**config.mk**
```make
export PLATFORM = asap7
export DESIGN_NAME = alu_result_buffer
export DESIGN_NICKNAME = d
export VERILOG_FILES = /design/src/rtl/alu_pkg.sv /design/src/rtl/alu_res_fifo.sv /design/src/rtl/alu_result_buffer.sv
export SDC_FILE = /design/constraint.sdc
export NUM_CORES = 1
export LEC_CHECK = 0
export BUFFER_PORTS_ARGS = -buffer_cell BUFx2_ASAP7_75t_R
export CAP_MARGIN = 20
export CORE_MARGIN = 1.5
export CORE_UTILIZATION = 40
export CORNER = WC
export CTS_BUF_LIST = BUFx16f_ASAP7_75t_R
export DETAILED_ROUTE_END_ITERATION = 10
export GPL_TIMING_DRIVEN = 0
export HOLD_SLACK_MARGIN = 3.0
export SETUP_SLACK_MARGIN = 50.0
export SLEW_MARGIN = 5
export SYNTH_ARGS = -nofsm -noshare
export SYNTH_HDL_FRONTEND = slang
export SYNTH_SLANG_ARGS = --single-unit
```
**constraint.sdc**
```tcl
# times in ps, capacitances in fF
create_clock -name clk -period 785 [get_ports clk]
set_input_delay 157 -clock clk [delete_from_list [all_inputs] [get_ports clk]]
set_output_delay 157 -clock clk [all_outputs]
set_load 1 [all_outputs]
```
**src/rtl/alu_pkg.sv**
```systemverilog
// Shared constants for the ALU result buffer: source tags, default width,
// and the priority/collision helpers used by the capture logic.
package alu_pkg;

  localparam int DEFAULT_DATA_WIDTH = 16;
  localparam int NUM_SRC            = 4;

  localparam logic [1:0] SRC_ARITH = 2'b00;
  localparam logic [1:0] SRC_LOGIC = 2'b01;
  localparam logic [1:0] SRC_CMP   = 2'b10;
  localparam logic [1:0] SRC_SHIFT = 2'b11;

  // Flag vector bit order: [0] arith, [1] logic, [2] cmp, [3] shift.
  function automatic logic [1:0] pick_src(input logic [NUM_SRC-1:0] f);
    if (f[0])      return SRC_ARITH;
    else if (f[1]) return SRC_LOGIC;
    else if (f[2]) return SRC_CMP;
    else           return SRC_SHIFT;
  endfunction

  function automatic logic multi_hot(input logic [NUM_SRC-1:0] f);
    return (f & (f - NUM_SRC'(1))) != '0;
  endfunction

endpackage

```
**src/rtl/alu_res_fifo.sv**
```systemverilog
// Result storage ring for alu_result_buffer: DEPTH entries, power-of-two
// pointers that wrap naturally, occupancy counter with async active-low reset.
module alu_res_fifo #(
  parameter int W     = 16,
  parameter int DEPTH = 4,
  parameter int AW    = $clog2(DEPTH),
  parameter int CW    = $clog2(DEPTH) + 1
) (
  input  logic          clk,
  input  logic          rst_logic,
  input  logic          wr_en,
  input  logic [W-1:0]  wr_data,
  input  logic          rd_en,
  output logic [W-1:0]  rd_data,
  output logic [CW-1:0] count,
  output logic          full
);

  logic [W-1:0]  mem [DEPTH];
  logic [AW-1:0] wr_ptr, rd_ptr;
  logic          pop, push;

  assign full = (count == CW'(DEPTH));
  // Guard locally too, so the ring can never underflow or overrun.
  assign pop  = rd_en && (count != '0);
  assign push = wr_en && (!full || pop);

  // Head reads as zero while empty, which also covers the reset state.
  assign rd_data = (count != '0) ? mem[rd_ptr] : '0;

  always_ff @(posedge clk) begin
    if (push) mem[wr_ptr] <= wr_data;
  end

  always_ff @(posedge clk or negedge rst_logic) begin
    if (!rst_logic) begin
      wr_ptr <= '0;
      rd_ptr <= '0;
      count  <= '0;
    end else begin
      if (push) wr_ptr <= wr_ptr + AW'(1);
      if (pop)  rd_ptr <= rd_ptr + AW'(1);
      case ({push, pop})
        2'b10:   count <= count + CW'(1);
        2'b01:   count <= count - CW'(1);
        default: count <= count;
      endcase
    end
  end

endmodule

```
**src/rtl/alu_result_buffer.sv**
```systemverilog
// Collects results from four ALU units into an in-order FIFO with priority
// capture and sticky error flags. Define ALU_RESULT_TAG_EN to add res_tag.
module alu_result_buffer
  import alu_pkg::*;
#(
  parameter int DATA_WIDTH = DEFAULT_DATA_WIDTH,
  parameter int DEPTH      = 4
) (
  input  logic                  clk,
  input  logic                  rst_logic,
  input  logic [DATA_WIDTH-1:0] arith_out,
  input  logic [DATA_WIDTH-1:0] logic_out,
  input  logic [DATA_WIDTH-1:0] cmp_out,
  input  logic [DATA_WIDTH-1:0] shift_out,
  input  logic                  arith_flag,
  input  logic                  logic_flag,
  input  logic                  cmp_flag,
  input  logic                  shift_flag,
  output logic                  res_valid,
  input  logic                  res_ready,
  output logic [DATA_WIDTH-1:0] res_data,
  output logic [$clog2(DEPTH):0] count,
  output logic                  full,
  output logic                  overflow_err,
  output logic                  collision_err
`ifdef ALU_RESULT_TAG_EN
  ,
  output logic [1:0]            res_tag
`endif
);

`ifdef ALU_RESULT_TAG_EN
  localparam int EW = DATA_WIDTH + 2;
`else
  localparam int EW = DATA_WIDTH;
`endif

  logic [NUM_SRC-1:0]                 flag_d;
  logic [NUM_SRC-1:0][DATA_WIDTH-1:0] src_data;
  logic [1:0]                         sel;
  logic [DATA_WIDTH-1:0]              wr_data;
  logic [EW-1:0]                      wr_entry, rd_entry;
  logic                               wr_req, pop, wr_en;

  // Flags lead their data by one cycle; delaying them aligns flag and data.
  always_ff @(posedge clk or negedge rst_logic) begin
    if (!rst_logic) flag_d <= '0;
    else            flag_d <= {shift_flag, cmp_flag, logic_flag, arith_flag};
  end

  assign src_data = {shift_out, cmp_out, logic_out, arith_out};
  assign sel      = pick_src(flag_d);
  assign wr_data  = src_data[sel];

  assign res_valid = (count != '0);
  assign pop       = res_valid && res_ready;
  assign wr_req    = |flag_d;
  assign wr_en     = wr_req && (!full || pop);

  always_ff @(posedge clk or negedge rst_logic) begin
    if (!rst_logic) begin
      overflow_err  <= 1'b0;
      collision_err <= 1'b0;
    end else begin
      if (wr_req && full && !pop) overflow_err  <= 1'b1;
      if (multi_hot(flag_d))      collision_err <= 1'b1;
    end
  end

`ifdef ALU_RESULT_TAG_EN
  assign wr_entry = {sel, wr_data};
  assign res_data = rd_entry[DATA_WIDTH-1:0];
  assign res_tag  = rd_entry[EW-1 -: 2];
`else
  assign wr_entry = wr_data;
  assign res_data = rd_entry;
`endif

  alu_res_fifo #(
    .W     (EW),
    .DEPTH (DEPTH)
  ) u_fifo (
    .clk       (clk),
    .rst_logic (rst_logic),
    .wr_en     (wr_en),
    .wr_data   (wr_entry),
    .rd_en     (pop),
    .rd_data   (rd_entry),
    .count     (count),
    .full      (full)
  );

endmodule
```
After elaboration in Yosys (flattened, before gate mapping):

Memories as Yosys holds them, arrays and structs flattened.
Index checks and enable logic that the tools add are counted.

* register bits after elaboration: 13
* latch bits: 0
* bits in writable memories: 64
* ROM bits: 0
* input port bits: 71
* output and inout bits: 23
* logic and storage cells: 40
* memories kept: 1

* add/sub/neg operators: 5
* $mul: 0
* divide/modulo/power cells: 0
* magnitude comparators: 1
* eq/ne operators: 3
* shift operators: 0
* multiplexer cells: 9
* bitwise operators: 1
* reduce and logical (&&, ||, !) cells: 14

Memory list
* u_fifo.mem: depth 4, width 16, read ports 1, clocked after Yosys merged registers in 0, write ports 1, line alu_res_fifo.sv:19 `logic [W-1:0] mem [DEPTH];`

Operator list (number)
* 16-bit binary-select mux with 2-bit select: 1
* 16-bit 2-to-1 mux: 2
* 1-bit logical AND: 6
* 3-bit one-hot mux with 2 select lines: 1
* 2-bit by 1-bit adder with 2-bit output, second input constant: 2
* 4-bit bitwise AND: 1
* 2-bit 2-to-1 mux: 2
* 4-bit nonzero test: 1
* 4-bit OR reduction: 1
* 4-bit by 1-bit subtractor with 4-bit output, second input constant: 1
* 3-bit by 1-bit adder with 3-bit output, second input constant: 1
* 3-bit equality test, second input constant: 1
* 2-bit by 3-bit less-than comparator with 1-bit output, second input constant: 1
* 1-bit 2-to-1 mux: 3
* 3-bit nonzero test: 1
* 3-bit by 1-bit subtractor with 3-bit output, second input constant: 1
* 2-bit by 1-bit equality test with 1-bit output, second input constant: 1
* 2-bit equality test, second input constant: 1
* 1-bit logical NOT: 2
* 1-bit logical OR: 2
* 2-bit nonzero test: 1

Depth between registers and ports, before layout:

Gate-level depths: netlist (run 1).

* depth after elaboration: 7
* mapped depth: 7
* mapped depth without buffers: 4

Hierarchy:

From an unflattened synthesis (run 1), not the netlist that was laid out.

* cells, all modules: 535
* area total of the unflattened synthesis: 65.843 sq um

Modules (own cells, without submodules)
* alu_res_fifo: instances 1, cells each 406, area an instance 51.715 sq um, seq. area each 21.316 sq um
* alu_result_buffer: instances 1, cells each 129, area an instance 14.128 sq um, seq. area each 2.274 sq um

Least setup slack after synthesis (run 1):

OpenSTA, ideal clock, no wires.

* path type: flip-flop to output port
* start point: register u_fifo.rd_ptr[0]
* end point: output res_data[4]
* data arrival time: 326.4 ps
* data required time: 628.0 ps
* setup slack: 301.6 ps
* cell stages (with the launch flop): 7
* buffers on the path: 2
* cell sequence: DFFASRHQNx1 -> BUFx2 -> INVx2 -> BUFx2 -> NAND2x1 -> OA211x2 -> OA21x2

* cells in the longest elaborated chain, start to end: 2

RTL lines
* from (decl): line alu_res_fifo.sv:20 `logic [AW-1:0] wr_ptr, rd_ptr;`
* from (signal assigned): line alu_res_fifo.sv:42 `if (pop) rd_ptr <= rd_ptr + AW'(1);`
* memory 4 x 16 bit
* 16-bit 2-to-1 mux: line alu_res_fifo.sv:29 `assign rd_data = (count != '0) ? mem[rd_ptr] : '0;`
* to (decl): line alu_result_buffer.sv:21 `output logic [DATA_WIDTH-1:0] res_data,`

No other way between the ends.

Worst setup path in the final report (run 1):

* start point: register u_fifo.rd_ptr[0]
* end point: output res_data[9]

Same word-level chain as after synthesis.

==> results of run 1 <==
[flip-flops by register name (all words and copies together), names as in the netlist]
name,flops
u_fifo.rd_ptr,2
u_fifo.mem,64
flag_d,4
u_fifo.wr_ptr,2
collision_err,1
overflow_err,1
u_fifo.count,3
[synth_stat cells, drive strengths merged, types with 2 or more instances]
| cell type | n | area share |
|---|---|---|
| AND2 | 5 | 0.0070 |
| AND3 | 4 | 0.0056 |
| AO21 | 37 | 0.052 |
| AO211 | 2 | 0.0075 |
| BUF | 40 | 0.056 |
| DFFASRHQN | 13 | 0.079 |
| DFFHQN | 64 | 0.30 |
| INV | 74 | 0.052 |
| NAND2 | 86 | 0.12 |
| NAND3 | 2 | 0.0051 |
| OA21 | 80 | 0.13 |
| OA211 | 49 | 0.091 |
| OAI21 | 18 | 0.034 |
| OAI22 | 16 | 0.037 |
| OR3 | 2 | 0.0028 |
| XNOR2 | 4 | 0.010 |
[metal layers]
metal  up-vias  part of all wire  track usage  wire [um]
M1        1891                 -            -          -
M2        2558              0.41        0.165        607
M3         258              0.45        0.142        676
M4          42              0.12       0.0454        182
M5           0             0.022       0.0213         33
M6           0                 0            0          0
M7           -                 0            0          0
[cell type report]
type,instances,share of cell area
Buffer,40,0.0463
Clock buffer,9,0.0382
Clock inverter,6,0.00540
Inverter,74,0.0430
Multi-Input combinational cell,310,0.424
Sequential cell,77,0.312
Tap cell,90,0.0347
Tie cell,13,0.00752
Timing Repair Buffer,92,0.0887
[through the flow]
| stage | setup WS (ps) | cell area (um^2) | utilization |
|---|---|---|---|
| 3_3_place_gp | 246 | 72.3 | 0.477 |
| 3_5_place_dp | 241 | 72.3 | 0.477 |
| 4_1_cts | 165 | 75.6 | 0.499 |
| 5_1_grt | 153 | 75.6 | 0.499 |
| 2_1_floorplan | 302 | 63.0 | - |
| 6_report | 167 | 75.6 | 0.499 |
[worst paths after layout]
kind,from,to,slack (ps),cells after the start
setup / recovery,u_fifo.rd_ptr[0]$_DFFE_PN0P_,res_data[9],167,7
hold / removal,collision_err$_DFFE_PN0P_,collision_err$_DFFE_PN0P_,82,1
setup reg to reg,flag_d[1]$_DFF_PN0_,u_fifo.mem[2][6]$_DFFE_PP_,340,6
min in group asynchronous,rst_logic,flag_d[2]$_DFF_PN0_,99,1
max in group asynchronous,rst_logic,u_fifo.wr_ptr[0]$_DFFE_PN0P_,659,1
hold reg to reg,collision_err$_DFFE_PN0P_,collision_err$_DFFE_PN0P_,82,1
[cell families after synthesis]
family          after synthesis
buf+inv                     114
compound gates              203
flops                        77
xor+xnor                      4
fa+ha+maj                     1
other cells                   1
simple gates                102
[power by group through the flow]
stage               clock [mW]  combinational (mW)  sequential (mW)
finish                   0.102               0.325            0.201
global placement             0               0.324            0.203
detailed placement           0               0.326            0.203
CTS                      0.103               0.328            0.201
global route             0.106               0.344            0.203
floorplan                    0               0.263            0.201
[worst reg2reg max path: stages (launching register included)]
cell         delay (ps)
DFFASRHQNx1         118
AND4x1               47
BUFx6f               33
AOI21x1              91
BUFx6f               70
AO21x1               33
OA21x2               32
==> results_dict.tcl, run 1 <==
set metrics [dict create \
    power_leakage_nw 808 \
    vias 4749 \
    async_flop_share 0.169 \
    numCtsBuffers 9 \
    synth.cell_area_um2 62.5 \
    drive_above_1_share 0.469 \
    worstPathRequired_ps 628 \
    grt_max_degree 14 \
    die_w_um 15.5 \
    ys_seq_area_frac 0.378 \
    place_hpwl_mm 1.17 \
    setup_viol 0 \
    drv_cap 0 \
    layout.area.seq_um2 23.6 \
    period_share 0.787 \
    synth_comb_area_leader "compound AO/OA/AOI/OAI gates" \
    boundaryPins 94 \
    rows 45 \
    gr-total-overflow 0 \
    clock_power_share 0.162 \
    max_clock_freq_mhz 1620 \
    crit_top_cell "BUFx2" \
    postCtsSetupBuffers 0 \
    cts_max_level 3 \
    clock_skew_ps 4.23 \
    ir_worst_vdd_mv 1.76 \
    synthAdderAreaFrac 0.00210 \
    rsz0062_at_grt "no" \
    multi_input_area_um2 32.1 \
    worst_ep_arrival_time_ps 461 \
    final_max_slew_viol_count 0 \
    final_cell_mix "124 x BUFx2, 84 x NAND2x1, 80 x OA21x2, 74 x INVx1, 64 x DFFHQNx1" \
    diodes 0 \
    synth_seq_cells 77 \
    drc 0 \
    dieArea_um2 240 \
    nNetsFinal 688 \
    wl_mm 1.50 \
    initial_core_util 0.412 \
    cts_tree "built" \
    crit_path_top_delay_cell "DFFASRHQNx1" \
    cts-root-buf "BUFx16f" \
    clk_path_buf_depth 2 \
    grt_pass1_vias 4395 \
    path_buf_inv 4 \
    globalplace.congestion 0.555 \
    core_area_um2 152 \
    slew-limit-headroom 0.412 \
    critical-path-max-stage-delay_ps 83 \
    syn_inst 502 \
    p_sw_frac 0.330 \
    p_sw_mw 0.207 \
    synth_ff_type "DFFHQNx1" \
    cts_resized 0 \
    clk_latency_ps 66 \
    tightest_slew_ps 188 \
    pwr_density_cell_mw_per_mm2 8300 \
    grt_use_total 0.0765 \
    status "finished clean" \
    dp.cells 696 \
    intPower_mw 0.420 \
    post_drt_wl_per_cell_um 2.11 \
    num-fill-cells 821 \
    grt_pass1_wl_mm 2.32 \
    postRouteAntennaNets 0 \
    dr.pass1.iters 3 \
    cts_sinks 77 \
    synth-xor-area-share 0.0103 \
    p_total_mw 0.627 \
    area_growth_syn_to_layout_pct 21.0 \
    fin_setup_tns_ps 0 \
    holdCritPathClass "flip-flop to flip-flop" \
    layout_commonest_cell "BUFx2" \
    yosys.area_share.simple 0.147 \
    drt_iter0_markers 59 \
    hold_buffers 0 \
    hold_viol 0 \
    worstSetupStartpointType "flip-flop" \
    yosysUniqueCellTypes 25 \
    via_per_inst 6.68 \
    critPathTopFamily "buffers and inverters" \
    final_cells 711 \
    power_frac_seq 0.320 \
    path_class "flip-flop to output port" \
    dieHeight_um 15.5 \
    synth_compound_area_frac 0.354 \
    endpoint_kind "output port" \
    fin_crit_ps 618 \
    path_clk_slew_ps 16 \
    crit_fanout 10 \
    crit_chain "BUFx2 -> INVx2 -> BUFx2 -> NAND2x1 -> OA211x2 -> OA21x2 -> BUFx2" \
    postSynthAreaPerCell_um2 0.124 \
    synth-warning-count 1 \
    port_buffers 92 \
    holdWs_ps 81.7 \
    power_frac_comb 0.518 \
]
Note: power is estimated with default switching activity, not from simulation.
==> run 2: changes to the inputs <==
--- a/config.mk
+++ b/config.mk
@@ -5,6 +5,7 @@
 export SDC_FILE = /design/constraint.sdc
 export NUM_CORES = 1
 export LEC_CHECK = 0
+export ABC_AREA = 1
 export BUFFER_PORTS_ARGS = -buffer_cell BUFx2_ASAP7_75t_R
 export CAP_MARGIN = 20
 export CORE_MARGIN = 1.5
==> constraint.sdc (replaced) <==
# times in ps, capacitances in fF
create_clock -name clk -period 580 [get_ports clk]
set_input_delay 116 -clock clk [delete_from_list [all_inputs] [get_ports clk]]
set_output_delay 116 -clock clk [all_outputs]
set_load 1 [all_outputs]
==> run 2 against run 1 <==
Net effect:
- first-iteration DRC count decreased by 5.1%
- largest power group unchanged
- clock power increased by 63%
- critical path type unchanged
- synthesized area increased by 8.7%
- total power increased by 47%
- sequential power increased by 36%
- final cell count increased by 9.0%
- critical path depth decreased by 1
- clock skew increased by 1.3 ps
- setup slack got worse by 97 ps
- routed wire length increased by 7.5%
- register-to-register slack got worse by 210 ps
- die area increased by 7.0%
==> results_dict.tcl, run 2 <==
set metrics [dict create \
    status "finished clean" \
    drc 0 \
    hold_start "cmp_flag" \
    r2r_end "u_fifo.mem[1][2]$_DFFE_PP_" \
    nNetsFinal 747 \
    rsz0062_at_grt "no" \
    max_clock_freq_mhz 1960 \
    hold_path_end "flag_d[2]$_DFF_PN0_" \
    grt_use_total 0.0775 \
    rows 47 \
    setup_viol 0 \
    layout_commonest_cell "OAI21x1" \
    dr.pass1.iters 3 \
    clk_latency_ps 67 \
    cts_tree "built" \
    dieHeight_um 16.0 \
    path_class "flip-flop to output port" \
    wl_mm 1.61 \
    fin_crit_ps 510 \
    hold_viol 0 \
    drt_iter0_markers 56 \
    reg2reg_depth 7 \
    synth_seq_cells 77 \
    synth-xor-area-share 0.0142 \
    regMostFlops "u_fifo.mem" \
    whs_path_depth 1 \
    synth_ff_type "DFFHQNx1" \
    fin_setup_tns_ps 0 \
    yosysTopAreaCellShare 0.275 \
    yosys-top-cells-area "DFFHQNx1 27%, OAI21x1 25%, AO21x1 8.8%" \
    final_area_um2 82.5 \
    reg_top3 "u_fifo.mem x64, flag_d x4, u_fifo.count x3" \
    setup_ws_ps 70.0 \
    postSynthAreaPerCell_um2 0.122 \
    dp.cells 756 \
    p_total_mw 0.920 \
    holdWs_ps 51.0 \
    die_w_um 16.0 \
    dr_wl_m3_um 723 \
    path_clk_slew_ps 16 \
    pre_cts_slack_ps 69.2 \
    endpoint_kind "output port" \
    largest_reg_flops 64 \
    worstSetupStartpointType "flip-flop" \
    gr-total-overflow 0 \
    place_area_um2 78.0 \
    syn_inst 557 \
    area_growth_syn_to_layout_pct 21.4 \
    boundaryPins 94 \
    globalplace.congestion 0.540 \
    cts-root-buf "BUFx16f" \
    wl_m2_um 655 \
    synth_common_cells "148 x OAI21x1, 112 x INVx1, 68 x AO21x1, 64 x DFFHQNx1, 22 x NAND2x1" \
    yosys.area.top_type "DFFHQNx1" \
    yosysMostFrequentCell "OAI21x1" \
    via_per_inst 6.54 \
    postRouteAntennaNets 0 \
    worstPathRequired_ps 464 \
    r2r_setup_slack_ps 128 \
    power_leakage_nw 888 \
    dieArea_um2 257 \
    r2r_start "flag_d[0]$_DFF_PN0_" \
    worst_ep_arrival_time_ps 394 \
    wl_m4_um 202 \
    initial_core_util 0.411 \
    grt_max_degree 14 \
    grt_pass1_vias 4868 \
    drive_above_1_share 0.275 \
    final_cells 775 \
    clk_path_buf_depth 2 \
    final_cell_mix "148 x OAI21x1, 110 x INVx1, 108 x BUFx2, 68 x AO21x1, 64 x DFFHQNx1" \
    cts_max_level 3 \
    yosysUniqueCellTypes 24 \
    hold_buffers 0 \
    yosys.area_share.simple 0.0790 \
    slew-limit-headroom 0.524 \
    port_buffers 93 \
    synth_compound_area_frac 0.431 \
    clock_skew_ps 5.55 \
    async_flop_share 0.169 \
    tightest_slew_ps 152 \
    synth_comb_area_leader "compound AO/OA/AOI/OAI gates" \
    core_area_um2 165 \
    holdCritPathClass "input pin to flip-flop" \
    fin_util 0.499 \
    diodes 0 \
    final_max_slew_viol_count 0 \
    grt_pass1_wl_mm 2.52 \
    crit_fanout 10 \
    numCtsBuffers 9 \
    cts_sinks 77 \
    synth.cell_area_um2 67.9 \
    post_drt_wl_per_cell_um 2.08 \
    place_hpwl_mm 1.30 \
    drv_cap 0 \
    synth-warning-count 1 \
    period_share 0.879 \
    pwr_density_cell_mw_per_mm2 11200 \
    ir_worst_vdd_mv 2.47 \
    ys_seq_area_frac 0.347 \
    vias 5066 \
    synthAdderAreaFrac 0 \
]
run 2: cell count changes after synthesis, moves of 19 or more:
| cell | before | now |
|---|---|---|
| NAND2x1 | 84 | 22 |
| AO21x1 | 37 | 68 |
| OAI21x1 | 18 | 148 |
| NOR2x1 | 1 | 20 |
| INVx1 | 73 | 112 |
| OA21x2 | 80 | 17 |
| OA211x2 | 49 | 0 |
run 2: final cells by class:
class	count	area [um^2]
well taps	94	2.74
tie cells	13	0.569
flip-flops and latches	77	23.6
repair buffers	96	7.00
inverters	114	5.09
plain buffers	37	3.73
clock buffers	12	3.85
multi-input cells	328	35.6
fillers	882	82.7
clock inverters	4	0.262
run 2: kinds of logic (layout without fill, tap and decap cells):
group                     Yosys count  after routing
AOI/OAI and AO/OA                 266            266
xor gates and xnor gates            6              6
buffers and inverters             151            263
DFF                                77             77
other                               1             13
and+or+nand+nor                    56             56
run 2: worst max-delay path by stage:
stage | startpoint | endpoint | slack (ps) | cells after the start
floorplan | u_fifo.count[1]$_DFFE_PN0P_ | res_data[10] | 146 | 4
global placement | u_fifo.count[1]$_DFFE_PN0P_ | res_data[10] | 73 | 5
detailed placement | u_fifo.count[1]$_DFFE_PN0P_ | res_data[10] | 69 | 5
CTS | u_fifo.rd_ptr[0]$_DFFE_PN0P_ | res_data[10] | 55 | 7
global route | u_fifo.rd_ptr[0]$_DFFE_PN0P_ | res_data[7] | 52 | 7
finish | u_fifo.rd_ptr[1]$_DFFE_PN0P_ | res_data[14] | 70 | 6
run 2: timing repair:
action | in CTS | in global routing
endpoints found under the setup margin | 14 | 13
gates resized for setup | 5 | 3
setup buffers | 2 | 1
run 2: critical path, cell delays in order (launching register included):
cell and delay, ps:
DFFASRHQNx1 108, INVx2 34, BUFx2 57, AO21x1 42, AO21x1 36, AOI21x1 17, BUFx2 32
run 2: power breakdown:
group / internal [mW] / switching (mW) / total [mW]
logic: 0.207 / 0.272 / 0.480
registers: 0.240 / 0.0333 / 0.274
clock network: 0.112 / 0.0542 / 0.166
total: 0.560 / 0.359 / 0.920
run 2: metal layers:
metal	up-vias	GRT usage	share of wire
M1	2033	-	-
M2	2720	0.172	0.41
M3	277	0.145	0.45
M4	36	0.0437	0.13
M5	0	0.0179	0.018
M6	0	0	0
M7	-	0	0
==> run 3: changes to the inputs <==
--- a/config.mk
+++ b/config.mk
@@ -15,7 +15,8 @@
 export DETAILED_ROUTE_END_ITERATION = 10
 export GPL_TIMING_DRIVEN = 0
 export HOLD_SLACK_MARGIN = 3.0
-export SETUP_SLACK_MARGIN = 50.0
+export MAX_ROUTING_LAYER = M5
+export SETUP_SLACK_MARGIN = 2.0
 export SLEW_MARGIN = 5
 export SYNTH_ARGS = -nofsm -noshare
 export SYNTH_HDL_FRONTEND = slang
==> run 3 against run 2 <==
Net effect:
- hold slack improved by 0.70 ps
- count of clock-buffer cells in the layout is the same
- via count shrank 1.4%
- register-to-register slack barely moved
- core utilization shrank 0.19 points
- routed wire length decreased by 0.37%
- first-iteration DRC count rose by 11%
- critical endpoint is now res_data[13]
==> results_dict.tcl, run 3 (synthesis results as in run 2) <==
set metrics [dict create \
    boundaryPins 94 \
    place_hpwl_mm 1.30 \
    worstSetupStartpointType "flip-flop" \
    grt_use_m3 0.144 \
    cts_tree "built" \
    top_usage_layer "M2" \
    ir_worst_vdd_mv 2.44 \
    rows 47 \
    fin_setup_tns_ps 0 \
    startpoint "u_fifo.count[1]$_DFFE_PN0P_" \
    crit_chain "NAND2x2 -> NOR2x2 -> BUFx2 -> AOI21x1 -> BUFx2" \
    drive_above_1_share 0.270 \
    path_clk_slew_ps 16 \
    cts-root-buf "BUFx16f" \
    grt_use_total 0.101 \
    endpoint_kind "output port" \
    via_per_inst 6.47 \
    pwr_density_cell_mw_per_mm2 11100 \
    layout_commonest_cell "OAI21x1" \
    crit_path_top_delay_cell "DFFASRHQNx1" \
    post_drt_wl_per_cell_um 2.08 \
    globalplace.congestion 0.568 \
    grt_max_degree 14 \
    slew-limit-headroom 0.527 \
    cts_sinks 77 \
    grt_pass1_vias 4875 \
    clk_path_buf_depth 2 \
    crit_fanout 10 \
    clk_latency_ps 66 \
    port_buffers 93 \
    crit_top_cell "BUFx2" \
    max_clock_freq_mhz 1820 \
    path_class "flip-flop to output port" \
    reg2reg_depth 7 \
    drv_cap 0 \
    pre_cts_slack_ps 69.1 \
    m2_usage 0.178 \
    dr.pass1.iters 2 \
    period_share 0.946 \
    final_cells 772 \
    gr-total-overflow 0 \
    dieHeight_um 16.0 \
    worst_ep_arrival_time_ps 432 \
    dieArea_um2 257 \
    final_max_slew_viol_count 0 \
    critical-path-max-stage-delay_ps 112 \
    area_growth_syn_to_layout_pct 20.9 \
    vias 4993 \
    regMostFlops "u_fifo.mem" \
    drc 0 \
    critPathCapture "res_data[13]" \
    hold_buffers 0 \
    cts_max_level 3 \
    r2r_start "flag_d[0]$_DFF_PN0_" \
    r2r_setup_slack_ps 129 \
    core_area_um2 165 \
    rsz0062_at_grt "no" \
    hold_viol 0 \
    postRouteAntennaNets 0 \
    diodes 0 \
    fin_crit_ps 548 \
    dp.cells 756 \
    drt_iter0_markers 62 \
    num-fill-cells 887 \
    setup_ws_ps 31.6 \
    setup_viol 0 \
    status "finished clean" \
    final_cell_mix "148 x OAI21x1, 111 x INVx1, 109 x BUFx2, 68 x AO21x1, 64 x DFFHQNx1" \
    grtUsagem4 0.0358 \
    initial_core_util 0.411 \
    clock_skew_ps 5.01 \
    nNetsFinal 744 \
    r2r_end "u_fifo.mem[1][2]$_DFFE_PP_" \
    worstPathRequired_ps 464 \
    power_leakage_nw 881 \
    holdCritPathClass "input pin to flip-flop" \
    die_w_um 16.0 \
    tightest_slew_ps 151 \
    numCtsBuffers 9 \
    grt_pass1_wl_mm 2.51 \
    wl_mm 1.60 \
    largest_reg_flops 64 \
    reg_top3 "u_fifo.mem x64, flag_d x4, u_fifo.count x3" \
]
-- run 3: cell types whose count changed in the layout (fill, tap and decap cells not counted), sizes merged --
cell,before,now
BUF,145,142
-- run 3: worst min-delay path by stage --
stage / start / end / slack (ps) / depth (start not counted)
2_1_floorplan: rst_logic / collision_err$_DFFE_PN0P_ / 88 / 0
5_1_grt: arith_flag / flag_d[0]$_DFF_PN0_ / 48 / 1
3_5_place_dp: u_fifo.mem[3][7]$_DFFE_PP_ / u_fifo.mem[3][7]$_DFFE_PP_ / 92 / 3
3_3_place_gp: u_fifo.mem[3][8]$_DFFE_PP_ / u_fifo.mem[3][8]$_DFFE_PP_ / 91 / 3
4_1_cts: cmp_flag / flag_d[2]$_DFF_PN0_ / 50 / 1
6_report: cmp_flag / flag_d[2]$_DFF_PN0_ / 52 / 1
-- run 3: where the power goes --
group	leakage, nW	switching (mW)	internal [mW]
Combinational	563	0.270	0.204
Sequential	229	0.0335	0.240
Clock	88.4	0.0542	0.112
Total	881	0.358	0.557
-- run 3: final cells by class --
class	count	area, um^2	area share
multi-input combinational	328	35.6	0.434
clock buffer	12	3.85	0.0468
tie	13	0.569	0.00692
timing repair buffer	93	6.78	0.0825
sequential	77	23.6	0.287
tap	94	2.74	0.0334
inverter	114	5.06	0.0616
clock inverter	4	0.262	0.00319
buffer	37	3.67	0.0447
-- run 3: worst max-delay path: cells and delay by family (launching register included) --
kind                   cells  cell delay [ps]
AND/OR/NAND/NOR            2              103
buffers and inverters      2              114
AO/OA/AOI/OAI              1               29
flip-flops                 1              112
-- run 3: through the flow --
| step | total power, mW | area [um^2] | hold slack [ps] | utilization |
|---|---|---|---|---|
| floorplan | 0.662 | 68.5 | 87.8 | - |
| CTS | 0.922 | 82.2 | 49.9 | 0.497 |
| global route | 0.954 | 82.2 | 48.1 | 0.498 |
| detailed placement | 0.757 | 78.0 | 91.8 | 0.472 |
| global placement | 0.750 | 78.0 | 90.9 | 0.472 |
| finish | 0.915 | 82.2 | 51.7 | 0.498 |
-- run 3: repair_timing --
| item | 4_1_cts | 5_1_grt |
|---|---|---|
| setup endpoints to repair | 9 | 10 |
| gates resized for setup | 1 | 1 |
| setup buffers | 0 | 0 |
-- run 3: routing by layer --
metal	up-vias	routed length, um
M7	-	0
M6	0	0
M5	0	34
M4	35	170
M3	264	719
M2	2667	680
M1	2027	-
